[src/rtl/rx_link_sync_fsm.sv]
// rx_link_sync_fsm: JESD204B receive-side link synchronisation for one lane.
// Sits behind the 8b/10b decoder. It runs code group sync, drives SYNC~,
// checks the ILA sequence and then tags user-data octets for the deframer.
// Optional feature macro: ILA_CAPTURE_EN. When it is defined, the 14
// configuration octets following /Q/ in ILA multiframe 2 are captured and
// exposed on o_ila_cfg / o_ila_cfg_vld.
module rx_link_sync_fsm #(
    parameter int K_CNT_MIN   = 4,
    parameter int ILA_MF      = 4,
    parameter int ERR_THRESH  = 3,
    parameter int ILA_TIMEOUT = 8
) (
    input  logic         clk,
    input  logic         rst,
    input  logic         i_valid,
    input  logic [7:0]   i_data,
    input  logic         i_charisk,
    input  logic         i_code_err,
    input  logic         i_lmfc_clk,
    output logic         o_sync_n,
    output logic         o_cgs_done,
    output logic         o_ila_done,
    output logic         o_data_valid,
    output logic [7:0]   o_data,
    output logic         o_ila_err,
    output logic [2:0]   o_state
`ifdef ILA_CAPTURE_EN
    ,
    output logic [111:0] o_ila_cfg,
    output logic         o_ila_cfg_vld
`endif
);

    localparam logic [2:0] CS_INIT  = 3'd0;
    localparam logic [2:0] CS_CHECK = 3'd1;
    localparam logic [2:0] ILA_WAIT = 3'd2;
    localparam logic [2:0] ILA      = 3'd3;
    localparam logic [2:0] DATA     = 3'd4;

    localparam logic [7:0] OCT_K = 8'hBC;
    localparam logic [7:0] OCT_R = 8'h1C;
    localparam logic [7:0] OCT_A = 8'h7C;

    localparam int KW = $clog2(K_CNT_MIN + 1);
    localparam int MW = $clog2(ILA_MF + 1);
    localparam int EW = $clog2(ERR_THRESH + 1);
    localparam int TW = $clog2(ILA_TIMEOUT + 1);
    // clean octets in a row that wipe the error count
    localparam int CLEAN_RUN = 4;
    localparam int CW = $clog2(CLEAN_RUN + 1);

    logic [2:0]    state, state_nxt;
    logic [KW-1:0] k_cnt, k_nxt;
    logic [MW-1:0] mf_cnt, mf_nxt;
    logic [EW-1:0] err_cnt, err_nxt;
    logic [CW-1:0] clean_cnt, clean_nxt;
    logic [TW-1:0] to_cnt, to_nxt;
    logic          r_pend, r_pend_nxt;   // /A/ seen, next octet must be /R/
    logic          sync_n_nxt, ila_done_nxt, ila_err_nxt, dv_nxt;
    logic          viol, thresh, to_init;

    logic is_k, is_r, is_a;
    assign is_k = i_valid && i_charisk && (i_data == OCT_K);
    assign is_r = i_valid && i_charisk && (i_data == OCT_R);
    assign is_a = i_valid && i_charisk && (i_data == OCT_A);

    assign o_state = state;

    // next-state, counter and output decode; resync overrides everything
    always_comb begin
        state_nxt    = state;
        k_nxt        = k_cnt;
        mf_nxt       = mf_cnt;
        err_nxt      = err_cnt;
        clean_nxt    = clean_cnt;
        to_nxt       = to_cnt;
        r_pend_nxt   = r_pend;
        sync_n_nxt   = o_sync_n;
        ila_done_nxt = o_ila_done;
        ila_err_nxt  = 1'b0;
        viol         = 1'b0;
        thresh       = 1'b0;
        to_init      = 1'b0;

        case (state)
            CS_INIT: begin
                if (i_valid) begin
                    if (is_k && !i_code_err) begin
                        if (k_cnt == KW'(K_CNT_MIN - 1)) begin
                            state_nxt = CS_CHECK;
                            k_nxt     = '0;
                        end else begin
                            k_nxt = k_cnt + 1'b1;
                        end
                    end else begin
                        k_nxt = '0;
                    end
                end
            end
            CS_CHECK: begin
                if (i_lmfc_clk) begin
                    state_nxt  = ILA_WAIT;
                    sync_n_nxt = 1'b1;
                end
            end
            ILA_WAIT: begin
                // an octet decision outranks a timeout on the same cycle
                if (i_valid && !is_k) begin
                    if (is_r) begin
                        state_nxt  = ILA;
                        mf_nxt     = '0;
                        r_pend_nxt = 1'b0;
                    end else begin
                        viol = 1'b1;
                    end
                end else if (i_lmfc_clk) begin
                    if (to_cnt == TW'(ILA_TIMEOUT - 1))
                        viol = 1'b1;
                    else
                        to_nxt = to_cnt + 1'b1;
                end
            end
            ILA: begin
                if (i_valid) begin
                    if (r_pend) begin
                        if (is_r)
                            r_pend_nxt = 1'b0;
                        else
                            viol = 1'b1;
                    end else if (is_a) begin
                        mf_nxt = mf_cnt + 1'b1;
                        if (mf_cnt == MW'(ILA_MF - 1)) begin
                            state_nxt    = DATA;
                            ila_done_nxt = 1'b1;
                        end else begin
                            r_pend_nxt = 1'b1;
                        end
                    end
                end
            end
            DATA: begin
            end
            default: begin
                to_init = 1'b1;
            end
        endcase

        // code error tracking once CGS has passed
        if (state != CS_INIT && i_valid) begin
            if (i_code_err) begin
                clean_nxt = '0;
                if (err_cnt != EW'(ERR_THRESH))
                    err_nxt = err_cnt + 1'b1;
                if (err_nxt == EW'(ERR_THRESH))
                    thresh = 1'b1;
            end else if (clean_cnt == CW'(CLEAN_RUN - 1)) begin
                clean_nxt = '0;
                err_nxt   = '0;
            end else begin
                clean_nxt = clean_cnt + 1'b1;
            end
        end

        if (viol && !thresh)
            ila_err_nxt = 1'b1;
        if (viol || thresh)
            to_init = 1'b1;

        if (to_init) begin
            state_nxt    = CS_INIT;
            k_nxt        = '0;
            mf_nxt       = '0;
            err_nxt      = '0;
            clean_nxt    = '0;
            to_nxt       = '0;
            r_pend_nxt   = 1'b0;
            sync_n_nxt   = 1'b0;
            ila_done_nxt = 1'b0;
        end

        // the /A/ that closes the ILA is not data, so only DATA->DATA flags
        dv_nxt = (state == DATA) && !to_init && i_valid;
    end

    // state, counters and registered outputs
    always_ff @(posedge clk or posedge rst) begin
        if (rst) begin
            state        <= CS_INIT;
            k_cnt        <= '0;
            mf_cnt       <= '0;
            err_cnt      <= '0;
            clean_cnt    <= '0;
            to_cnt       <= '0;
            r_pend       <= 1'b0;
            o_sync_n     <= 1'b0;
            o_cgs_done   <= 1'b0;
            o_ila_done   <= 1'b0;
            o_data_valid <= 1'b0;
            o_data       <= 8'h00;
            o_ila_err    <= 1'b0;
        end else begin
            state        <= state_nxt;
            k_cnt        <= k_nxt;
            mf_cnt       <= mf_nxt;
            err_cnt      <= err_nxt;
            clean_cnt    <= clean_nxt;
            to_cnt       <= to_nxt;
            r_pend       <= r_pend_nxt;
            o_sync_n     <= sync_n_nxt;
            o_cgs_done   <= (state_nxt != CS_INIT);
            o_ila_done   <= ila_done_nxt;
            o_data_valid <= dv_nxt;
            o_data       <= i_data;
            o_ila_err    <= ila_err_nxt;
        end
    end

`ifdef ILA_CAPTURE_EN
    localparam logic [7:0] OCT_Q = 8'h9C;

    logic       is_q;
    logic       cap_on;
    logic [3:0] cap_idx;
    assign is_q = i_valid && i_charisk && (i_data == OCT_Q);

    // capture the 14 config octets after /Q/ in the second multiframe
    always_ff @(posedge clk or posedge rst) begin
        if (rst) begin
            cap_on        <= 1'b0;
            cap_idx       <= 4'd0;
            o_ila_cfg     <= '0;
            o_ila_cfg_vld <= 1'b0;
        end else if (to_init) begin
            cap_on        <= 1'b0;
            cap_idx       <= 4'd0;
            o_ila_cfg     <= '0;
            o_ila_cfg_vld <= 1'b0;
        end else begin
            o_ila_cfg_vld <= ila_done_nxt;
            if (state == ILA && i_valid) begin
                if (cap_on) begin
                    o_ila_cfg[{cap_idx, 3'b000} +: 8] <= i_data;
                    cap_idx <= cap_idx + 4'd1;
                    if (cap_idx == 4'd13)
                        cap_on <= 1'b0;
                end else if (is_q && !r_pend && mf_cnt == MW'(1) && cap_idx == 4'd0) begin
                    cap_on <= 1'b1;
                end
            end
        end
    end
`endif

endmodule

[config.mk]
export PLATFORM = ihp-sg13g2
export DESIGN_NAME = rx_link_sync_fsm
export DESIGN_NICKNAME = d
export VERILOG_FILES = /design/src/rtl/rx_link_sync_fsm.sv
export SDC_FILE = /design/constraint.sdc
export NUM_CORES = 1
export LEC_CHECK = 0
export ABC_AREA = 1
export BUFFER_PORTS_ARGS = -buffer_cell sg13g2_buf_2
export CAP_MARGIN = 20
export CORE_ASPECT_RATIO = 0.7
export CORE_MARGIN = 25
export CORE_UTILIZATION = 50
export CTS_BUF_LIST = sg13g2_buf_8 sg13g2_buf_16
export CTS_CLUSTER_DIAMETER = 50
export DETAILED_ROUTE_END_ITERATION = 16
export PLACE_DENSITY_LB_ADDON = 0.12
export SLEW_MARGIN = 40
export SYNTH_ARGS = -nofsm -noshare
export SYNTH_HDL_FRONTEND = slang
export SYNTH_SLANG_ARGS = --single-unit
[constraint.sdc]
create_clock -name clk -period 1.4 [get_ports clk]
set_input_delay 0.07 -clock clk [delete_from_list [all_inputs] [get_ports clk]]
set_output_delay 0.07 -clock clk [all_outputs]
set_load 0.01 [all_outputs]
==> results.sh, run 1 <==
export IMPL_synth_area_leaders="dfrbpq_1 (53%), nand2_1 (6.9%), a21oi_1 (4.3%)"
export IMPL_gr_total_overflow=0
export IMPL_finalCriticalPeriod_ps=1340
export IMPL_grtUsageTotal_pct=4.91
export IMPL_setup_tns_ps=0
export IMPL_dr_pass1_iters=4
export IMPL_cpLargestDelayFamily="simple AND/OR/NAND/NOR gates"
export IMPL_ys_types=29
export IMPL_ys_seq_area_share_pct=53.2
export IMPL_diodes=0
export IMPL_syn_nets=196
export IMPL_regArea_sq_um=1570
export IMPL_cts_clk_slew_worst_paths_ps=20
export IMPL_port_buffers=29
export IMPL_cts_root_buf="buf_8"
export IMPL_yosysMostFrequentCell="dfrbpq_1"
export IMPL_cp_required_ps=1450
export IMPL_reg2reg_from="o_state[0]"
export IMPL_grt_pass1_vias=1425
export IMPL_syn_to_final_growth_pct=22.8
export IMPL_crit_path_top_delay_cell="dfrbpq_1"
export IMPL_crit_arrival_ps=1380
export IMPL_worst_setup_path_end_kind="register"
export IMPL_syn_area_sq_um=2950
export IMPL_worstPathMaxFanout=7
export IMPL_setup_viol=0
export IMPL_grt_max_degree=9
export IMPL_rows=16
export IMPL_drv_fanout=0
export IMPL_io_pins=30
export IMPL_post_drt_wl_per_cell_microns=21.9
export IMPL_synth_seq_cells=32
export IMPL_wirelength_mm=5.26
export IMPL_antenna_found_initial=0
export IMPL_fillers=289
export IMPL_fmax_ghz=0.748
export IMPL_synth_cells=182
export IMPL_power_leakage_uw=0.140
export IMPL_crit_buf_inv=4
export IMPL_htreeDepth=3
export IMPL_drc=0
export IMPL_synth_top_area_share_pct=53.2
export IMPL_multi_input_comb_area_sq_um=1180
export IMPL_hold_class="in2reg"
export IMPL_dieWidth_microns=142
export IMPL_drtAntennaViolNets=0
export IMPL_fin_crit_sh_pct=95.5
export IMPL_tightest_slew_ps=195
export IMPL_drv_slew=0
export IMPL_cts_buffers_inserted=9
export IMPL_coreArea_sq_um=5520
export IMPL_yosysTopAreaCell="dfrbpq_1"
export IMPL_finish_utilization_pct=65.6
export IMPL_die_area_sq_um=16200
export IMPL_crit_path_cell_trace="inv_2 > nand2_2 > nor2_2 > nor2_1 > inv_2 > nor2_2 > a21oi_2 > nand3_1 > buf_8 > inv_8 > nand3_1 > nand2_2 > nand2_1 > nand2_1"
export IMPL_chipHeight_microns=114
export IMPL_maxCapViolCount=0
export IMPL_outcome="finished clean"
export IMPL_critical_path_startpoint="o_state[0]"
export IMPL_slew_headroom_pct=92.2
export IMPL_critical_path_max_stage_delay_ps=180
export IMPL_initial_utilization_pct=53.4
export IMPL_route_vias_total=1342
export IMPL_grt_pass1_wl_mm=8.49
export IMPL_yosys_warnings=1
export IMPL_powerDensity_nw_per_um2=742
export IMPL_fin_nets=256
export IMPL_clock_latency_ps=170
export IMPL_drive_gt1_share_pct=31.3
export IMPL_vias_per_cell=5.59
export IMPL_clock_sinks=32
export IMPL_crit_type="reg2reg"
export IMPL_cts_tree="done"
export IMPL_drtIter0Drc=56
export IMPL_synth_flop_cell="dfrbpq_1"
export IMPL_post_dp_hpwl_mm=4.13
export IMPL_irDropWorstVdd_v=0.00511
export IMPL_place_gp_congestion=0.531
export IMPL_min_from="i_data[6]"
export IMPL_hold_viol=0
export IMPL_taps=0
export IMPL_startpoint_type="register"
export IMPL_syn_avg_cell_area_sq_um=16.2
export IMPL_synth_top_cells_by_count="dfrbpq_1 (32), nand2_1 (28), inv_1 (15), nor2_1 (15)"
export IMPL_clockBufferDepth=2
export IMPL_finalClockSkew_ps=2.56
-- through the flow --
stage / worst slack (ps) / instances / total power, uW / hold WS (ps) / cell area, sq um
CTS: 29.8 / 236 / 2650 / 1.96 / 3540
global route: -27.7 / 240 / 2810 / 3.99 / 3620
floorplan: 175 / 182 / 1830 / 102 / 2950
global placement: 107 / 222 / 1920 / 171 / 3240
finish: 63.4 / 240 / 2690 / 17.3 / 3620
detailed placement: 52.7 / 222 / 1930 / 172 / 3240
-- placed cells by master, fill, tap and decap left out, drive strengths merged --
cell         Yosys  final
dfrbpq          32     32
xor2             1      1
nor3            13     13
a21oi           15     15
nor2b            7      7
and2             1      1
nand3           14     14
inv             21     21
xnor2            1      1
a21o             1      1
o21ai            5      5
buf              2     53
dlygate4sd3      0      7
and4             1      1
nand4            1      1
nand2           38     38
nand2b           5      5
or2              1      1
nor2            22     22
nor4             1      1
-- state kept, by name, summed over array words and instances, names as in the netlist --
signal	count
k_cnt	3
o_sync_n	1
o_cgs_done	1
clean_cnt	3
o_ila_done	1
r_pend	1
err_cnt	2
mf_cnt	3
o_ila_err	1
o_state	3
o_data	8
to_cnt	4
o_data_valid	1
-- per-layer routing --
| layer | track usage, % | routed length (microns) |
|---|---|---|
| Metal5 | 0 | 0 |
| Metal4 | 0 | 67 |
| Metal3 | 8.87 | 2620 |
| Metal2 | 11.0 | 2570 |
-- final timing paths --
check / depth (start not counted) / slack (ps) / end
worst min-delay path: 1 / 20 / o_data[6]
worst max-delay path: 14 / 60 / err_cnt[1]
worst min register to register: 1 / 280 / k_cnt[2]
max in group asynchronous: 4 / 740 / to_cnt[1]
min in group asynchronous: 2 / 260 / o_data[7]
worst max register to register: 14 / 60 / err_cnt[1]
-- layout make-up --
type                    instances  area share [%]
flip-flops and latches         32            43.4
clock buffers                   9            5.87
multi-input cells             127            32.6
repair buffers                 51            14.2
inverters                      21            3.96
-- worst reg2reg max path: cells and delay by family (launching register included) --
kind / cells / stage delay (ps)
and+or+nand+nor: 9 / 680
AOI/OAI and AO/OA: 1 / 80
buffers and inverters: 4 / 270
DFF: 1 / 180
-- where the power goes --
| part | internal (uW) | switching (uW) | total, uW |
|---|---|---|---|
| sequential | 1400 | 45.1 | 1440 |
| clock | 470 | 240 | 710 |
| combinational | 224 | 310 | 533 |
-- cell families (layout without fill, tap and decap cells) --
| logic type | after synthesis | in the layout | share of synthesized area [%] |
|---|---|---|---|
| simple gates | 104 | 104 | 31.8 |
| compound gates | 21 | 21 | 6.83 |
| flops | 32 | 32 | 53.2 |
| xor+xnor | 2 | 2 | 0.985 |
| buf+inv | 23 | 81 | 7.20 |
-- repair_timing --
action                                  4_1_cts  5_1_grt
resized for setup                             0        7
endpoints found under the setup margin        0        8
hold endpoints to repair                      5        2
hold buffers                                  5        2
setup buffers                                 0        2
Power figures use the tool's default switching activity.
==> run 2: changes to the inputs <==
--- a/config.mk
+++ b/config.mk
@@ -6,5 +6,5 @@
 export NUM_CORES = 1
 export LEC_CHECK = 0
-export ABC_AREA = 1
+export ABC_AREA = 0
 export BUFFER_PORTS_ARGS = -buffer_cell sg13g2_buf_2
 export CAP_MARGIN = 20
==> constraint.sdc (replaced) <==
create_clock -name clk -period 1.7 [get_ports clk]
set_input_delay 0.085 -clock clk [delete_from_list [all_inputs] [get_ports clk]]
set_output_delay 0.085 -clock clk [all_outputs]
set_load 0.05 [all_outputs]
==> results.sh, run 2 <==
export IMPL_outcome="finished clean"
export IMPL_hold_viol=0
export IMPL_synth_top_area_share_pct=51.9
export IMPL_diodes=0
export IMPL_drive_gt1_share_pct=18.8
export IMPL_maxCapViolCount=0
export IMPL_grt_pass1_vias=1561
export IMPL_mostFrequentLayoutCell="dfrbpq_1"
export IMPL_finalClockSkew_ps=2.69
export IMPL_fin_crit_sh_pct=94.4
export IMPL_dr_pass1_iters=4
export IMPL_synth_cells=183
export IMPL_syn_avg_cell_area_sq_um=16.5
export IMPL_port_buffers=29
export IMPL_clock_sinks=32
export IMPL_clock_latency_ps=170
export IMPL_grt_pass1_wl_mm=9.70
export IMPL_initial_utilization_pct=54.2
export IMPL_most_common_layout_cells="dfrbpq_1 (32), buf_2 (29), a21oi_1 (21), inv_1 (16), buf_1 (15)"
export IMPL_finalCriticalPeriod_ps=1600
export IMPL_grt_max_degree=9
export IMPL_ys_seq_area_share_pct=51.9
export IMPL_drc=0
export IMPL_post_drt_wl_per_cell_microns=25.9
export IMPL_synth_area_leaders="dfrbpq_1 (52%), a21oi_1 (6.3%), o21ai_1 (4.2%)"
export IMPL_placed_area_sq_um=3290
export IMPL_synth_seq_cells=32
export IMPL_rows=16
export IMPL_cts_clk_slew_worst_paths_ps=20
export IMPL_power_leakage_uw=0.144
export IMPL_worst_setup_path_end_kind="register"
export IMPL_irDropWorstVdd_v=0.00312
export IMPL_drv_slew=0
export IMPL_dpl_cell_count=221
export IMPL_grtUsageTotal_pct=5.47
export IMPL_fin_nets=250
export IMPL_rsz0062_at_grt="false"
export IMPL_setup_tns_ps=0
export IMPL_crit_arrival_ps=1640
export IMPL_taps=0
export IMPL_fin_cells=234
export IMPL_htreeDepth=3
export IMPL_stdcell_area_sq_um=3570
export IMPL_powerDensity_nw_per_um2=474
export IMPL_io_pins=30
export IMPL_tightest_slew_ps=276
export IMPL_yosysTopAreaCell="dfrbpq_1"
export IMPL_dieWidth_microns=143
export IMPL_syn_area_sq_um=3020
export IMPL_top_register="o_data"
export IMPL_yosysMostFrequentCell="dfrbpq_1"
export IMPL_wirelength_mm=6.06
export IMPL_coreArea_sq_um=5570
export IMPL_ys_types=27
export IMPL_worstPathMaxFanout=8
export IMPL_drtIter0Drc=134
export IMPL_slew_headroom_pct=89.0
export IMPL_clockBufferDepth=2
export IMPL_whs_path_depth=1
export IMPL_chipHeight_microns=115
export IMPL_post_cts_setup_buffer_count=0
export IMPL_setup_viol=0
export IMPL_drtAntennaViolNets=0
export IMPL_post_dp_hpwl_mm=4.71
export IMPL_antenna_found_initial=0
export IMPL_crit_type="in2reg"
export IMPL_top_regs="o_data (8), to_cnt (4)"
export IMPL_largest_reg_flops=8
export IMPL_cts_tree="done"
export IMPL_place_gp_congestion=0.513
export IMPL_syn_nets=197
export IMPL_syn_to_final_growth_pct=17.9
export IMPL_fillers=288
export IMPL_vias_per_cell=6.65
export IMPL_yosys_warnings=1
export IMPL_cts_root_buf="buf_8"
export IMPL_hold_class="in2reg"
export IMPL_synth_flop_cell="dfrbpq_1"
export IMPL_cp_required_ps=1740
export IMPL_reg2reg_depth=7
export IMPL_gr_total_overflow=0
export IMPL_synth_top_cells_by_count="dfrbpq_1 (32), a21oi_1 (21), inv_1 (16)"
export IMPL_fmax_ghz=0.623
export IMPL_cts_buffers_inserted=9
export IMPL_die_area_sq_um=16400
export IMPL_drv_fanout=0
export IMPL_startpoint_type="input port"
export IMPL_route_vias_total=1557
-- run 2: worst paths after layout --
| check | startpoint | slack (ps) | end |
|---|---|---|---|
| setup / recovery | i_data[1] | 100 | to_cnt[2] |
| hold / removal | i_data[6] | 20 | o_data[6] |
| setup reg to reg | o_state[2] | 250 | to_cnt[2] |
| hold reg to reg | to_cnt[2] | 290 | to_cnt[2] |
| max in group asynchronous | rst | 880 | o_sync_n |
| min in group asynchronous | rst | 260 | to_cnt[1] |
-- run 2: per-layer routing --
layer / wire (microns) / vias up / part of all wire [%] / global-route usage [%]
Metal1: - / 773 / - / -
Metal2: 3140 / 732 / 52 / 13.9
Metal3: 2650 / 52 / 44 / 8.63
Metal4: 268 / 0 / 4.4 / 0
Metal5: 0 / - / 0 / 0
-- run 2: power by group --
part | switching (uW) | internal [uW] | total (uW)
Sequential | 1.28 | 1020 | 1020
Combinational | 48.6 | 24.5 | 73.1
Clock | 205 | 387 | 592
-- run 2: cell families (layout without fill, tap and decap cells) --
logic type	count (synthesis)	after routing	synth area share (%)
AO/OA/AOI/OAI	44	44	14.0
buffers and inverters	22	73	6.42
flip-flops	32	32	51.9
AND/OR/NAND/NOR	85	85	27.7
-- run 2: cell type report --
cell class,count,area (sq um),share of cell area [%]
clock buffers,9,212,5.95
flip-flops and latches,32,1570,44.0
repair buffers,48,437,12.3
inverters,16,87.1,2.44
multi-input cells,129,1260,35.4
-- run 2: per-stage QoR --
stage                     util (%)  power (uW)  hold WS, ps  worst slack (ps)
after floorplan                  -        1070          117               397
after global placement        59.0        1100          182               337
after detailed placement      59.0        1100          184               249
after CTS                     62.8        1690         3.98               243
after global routing          64.0        1730         3.52              11.7
final                         64.0        1690         19.3              95.5
-- run 2: timing repair --
item,in CTS,in global routing
hold buffers,0,4
gates resized for setup,0,0
endpoints found under the setup margin,0,0
hold endpoints to repair,0,4
-- run 2: critical path, cell delays in order --
cell,delay [ps]
dlygate4sd3_1,360
buf_2,80
or2_1,160
nor4_2,230
nand4_1,190
a21o_1,240
buf_1,190
nor3_1,120
==> run 3: changes to the inputs <==
BUFFER_PORTS_ARGS = not set   (was -buffer_cell sg13g2_buf_2)
DONT_BUFFER_PORTS = 1   (was not set)
==> results.sh, run 3 (same netlist as run 2, synthesis figures left out) <==
export IMPL_outcome="finished clean"
export IMPL_power_leakage_uw=0.157
export IMPL_grtUsagemetal3_pct=7.62
export IMPL_startpoint_type="register"
export IMPL_slew_headroom_pct=87.5
export IMPL_hold_class="in2reg"
export IMPL_crit_path_top_delay_cell="dfrbpq_1"
export IMPL_drive_gt1_share_pct=7.28
export IMPL_grt_max_degree=12
export IMPL_crit_arrival_ps=1500
export IMPL_taps=0
export IMPL_clock_latency_ps=170
export IMPL_worst_setup_path_end_kind="register"
export IMPL_antenna_found_initial=0
export IMPL_diodes=0
export IMPL_use_metal4_pct=0.176
export IMPL_grt_pass1_wl_mm=8.65
export IMPL_irDropWorstVdd_v=0.00609
export IMPL_metal2_usage_pct=12.5
export IMPL_cts_root_buf="buf_8"
export IMPL_grt_pass1_vias=1386
export IMPL_cts_clk_slew_worst_paths_ps=20
export IMPL_fmax_ghz=0.685
export IMPL_dpl_cell_count=189
export IMPL_finalClockSkew_ps=1.66
export IMPL_wl_metal4_microns=98
export IMPL_largest_reg_flops=8
export IMPL_setup_viol=0
export IMPL_initial_utilization_pct=54.2
export IMPL_crit_path_cell_trace="nor2b_1 > nand4_1 > a22oi_1 > a21o_1 > buf_1 > nor3_1"
export IMPL_worstPathMaxFanout=8
export IMPL_clock_sinks=32
export IMPL_powerDensity_nw_per_um2=496
export IMPL_drv_slew=0
export IMPL_drv_fanout=0
export IMPL_fin_crit_sh_pct=85.9
export IMPL_htreeDepth=3
export IMPL_route_vias_total=1367
export IMPL_cts_buffers_inserted=9
export IMPL_die_area_sq_um=16400
export IMPL_coreArea_sq_um=5570
export IMPL_top_regs="o_data (8), to_cnt (4)"
export IMPL_post_drt_wl_per_cell_microns=26.2
export IMPL_setup_tns_ps=0
export IMPL_place_gp_congestion=0.511
export IMPL_rows=16
export IMPL_maxCapViolCount=0
export IMPL_top_usage_layer="Metal2"
export IMPL_crit_type="reg2reg"
export IMPL_mostFrequentLayoutCell="dfrbpq_1"
export IMPL_hold_viol=0
export IMPL_clockBufferDepth=2
export IMPL_chipHeight_microns=115
export IMPL_tightest_slew_ps=312
export IMPL_fin_nets=222
export IMPL_cts_resized_gates=0
export IMPL_drc=0
export IMPL_most_common_layout_cells="dfrbpq_1 (32), a21oi_1 (21), inv_1 (16)"
export IMPL_cp_required_ps=1740
export IMPL_gr_total_overflow=0
export IMPL_fillers=290
export IMPL_port_buffers=0
export IMPL_grtUsageTotal_pct=4.91
export IMPL_wirelength_mm=5.39
export IMPL_wl_metal3_mm=2.39
export IMPL_wl_metal2_mm=2.90
export IMPL_syn_to_final_growth_pct=10.7
export IMPL_post_dp_hpwl_mm=4.19
export IMPL_cts_tree="done"
export IMPL_drtAntennaViolNets=0
export IMPL_finalCriticalPeriod_ps=1460
export IMPL_critical_path_max_stage_delay_ps=250
export IMPL_fin_cells=206
export IMPL_dr_pass1_iters=4
export IMPL_vias_per_cell=6.64
export IMPL_io_pins=30
export IMPL_p_total_uw=1660
export IMPL_dieWidth_microns=143
export IMPL_drtIter0Drc=130
export IMPL_top_register="o_data"
export IMPL_rsz0062_at_grt="false"
## run 3: cell types whose count changed in the layout (fill, tap and decap cells not counted), sizes merged
cell	previous run	this run
buf	53	21
dlygate4sd3	4	8
## run 3: metrics by stage
step	worst slack (ps)	area (sq um)	hold WS (ps)	util, %
2_1_floorplan	397	3020	117	-
3_3_place_gp	332	3000	118	53.9
3_5_place_dp	256	3000	118	53.9
4_1_cts	247	3350	17.3	60.0
5_1_grt	90.6	3350	11.9	60.0
6_report	239	3350	18.4	60.0
## run 3: critical path: cells and delay by family, from the launching register on
| kind | cells | cell delay, ps |
|---|---|---|
| flip-flops | 1 | 250 |
| AND/OR/NAND/NOR | 3 | 480 |
| buffers and inverters | 1 | 230 |
| AO/OA/AOI/OAI | 2 | 370 |
## run 3: final cells by class
type | count | area [sq um] | area share, %
inverters | 16 | 87.1 | 2.60
multi-input cells | 129 | 1260 | 37.7
clock buffers | 9 | 212 | 6.34
flip-flops and latches | 32 | 1570 | 46.9
repair buffers | 20 | 218 | 6.51
## run 3: final timing paths
kind                       depth (start not counted)      endpoint  slack [ps]       start
setup reg to reg                                   6     to_cnt[2]         240  o_state[1]
hold reg to reg                                    2      k_cnt[2]         280    k_cnt[2]
min in group asynchronous                          1     o_data[1]         200         rst
setup / recovery                                   6     to_cnt[2]         240  o_state[1]
hold / removal                                     1  o_data_valid          20     i_valid
max in group asynchronous                          3      o_sync_n         960         rst
## run 3: what timing repair did
action                                 in CTS  in global routing
setup buffers                               0                  0
hold buffers                                8                  0
endpoints found under the hold margin       8                  0
## run 3: per-layer routing
layer / vias to the layer above / part of all wire (%)
Metal1: 720 / -
Metal2: 625 / 54
Metal5: - / 0
Metal4: 0 / 1.8
Metal3: 22 / 44
## run 3: power breakdown
group	internal, uW	switching (uW)	total, uW
sequential	1020	18.3	1040
clock	387	195	582
combinational	16.0	20.2	36.2
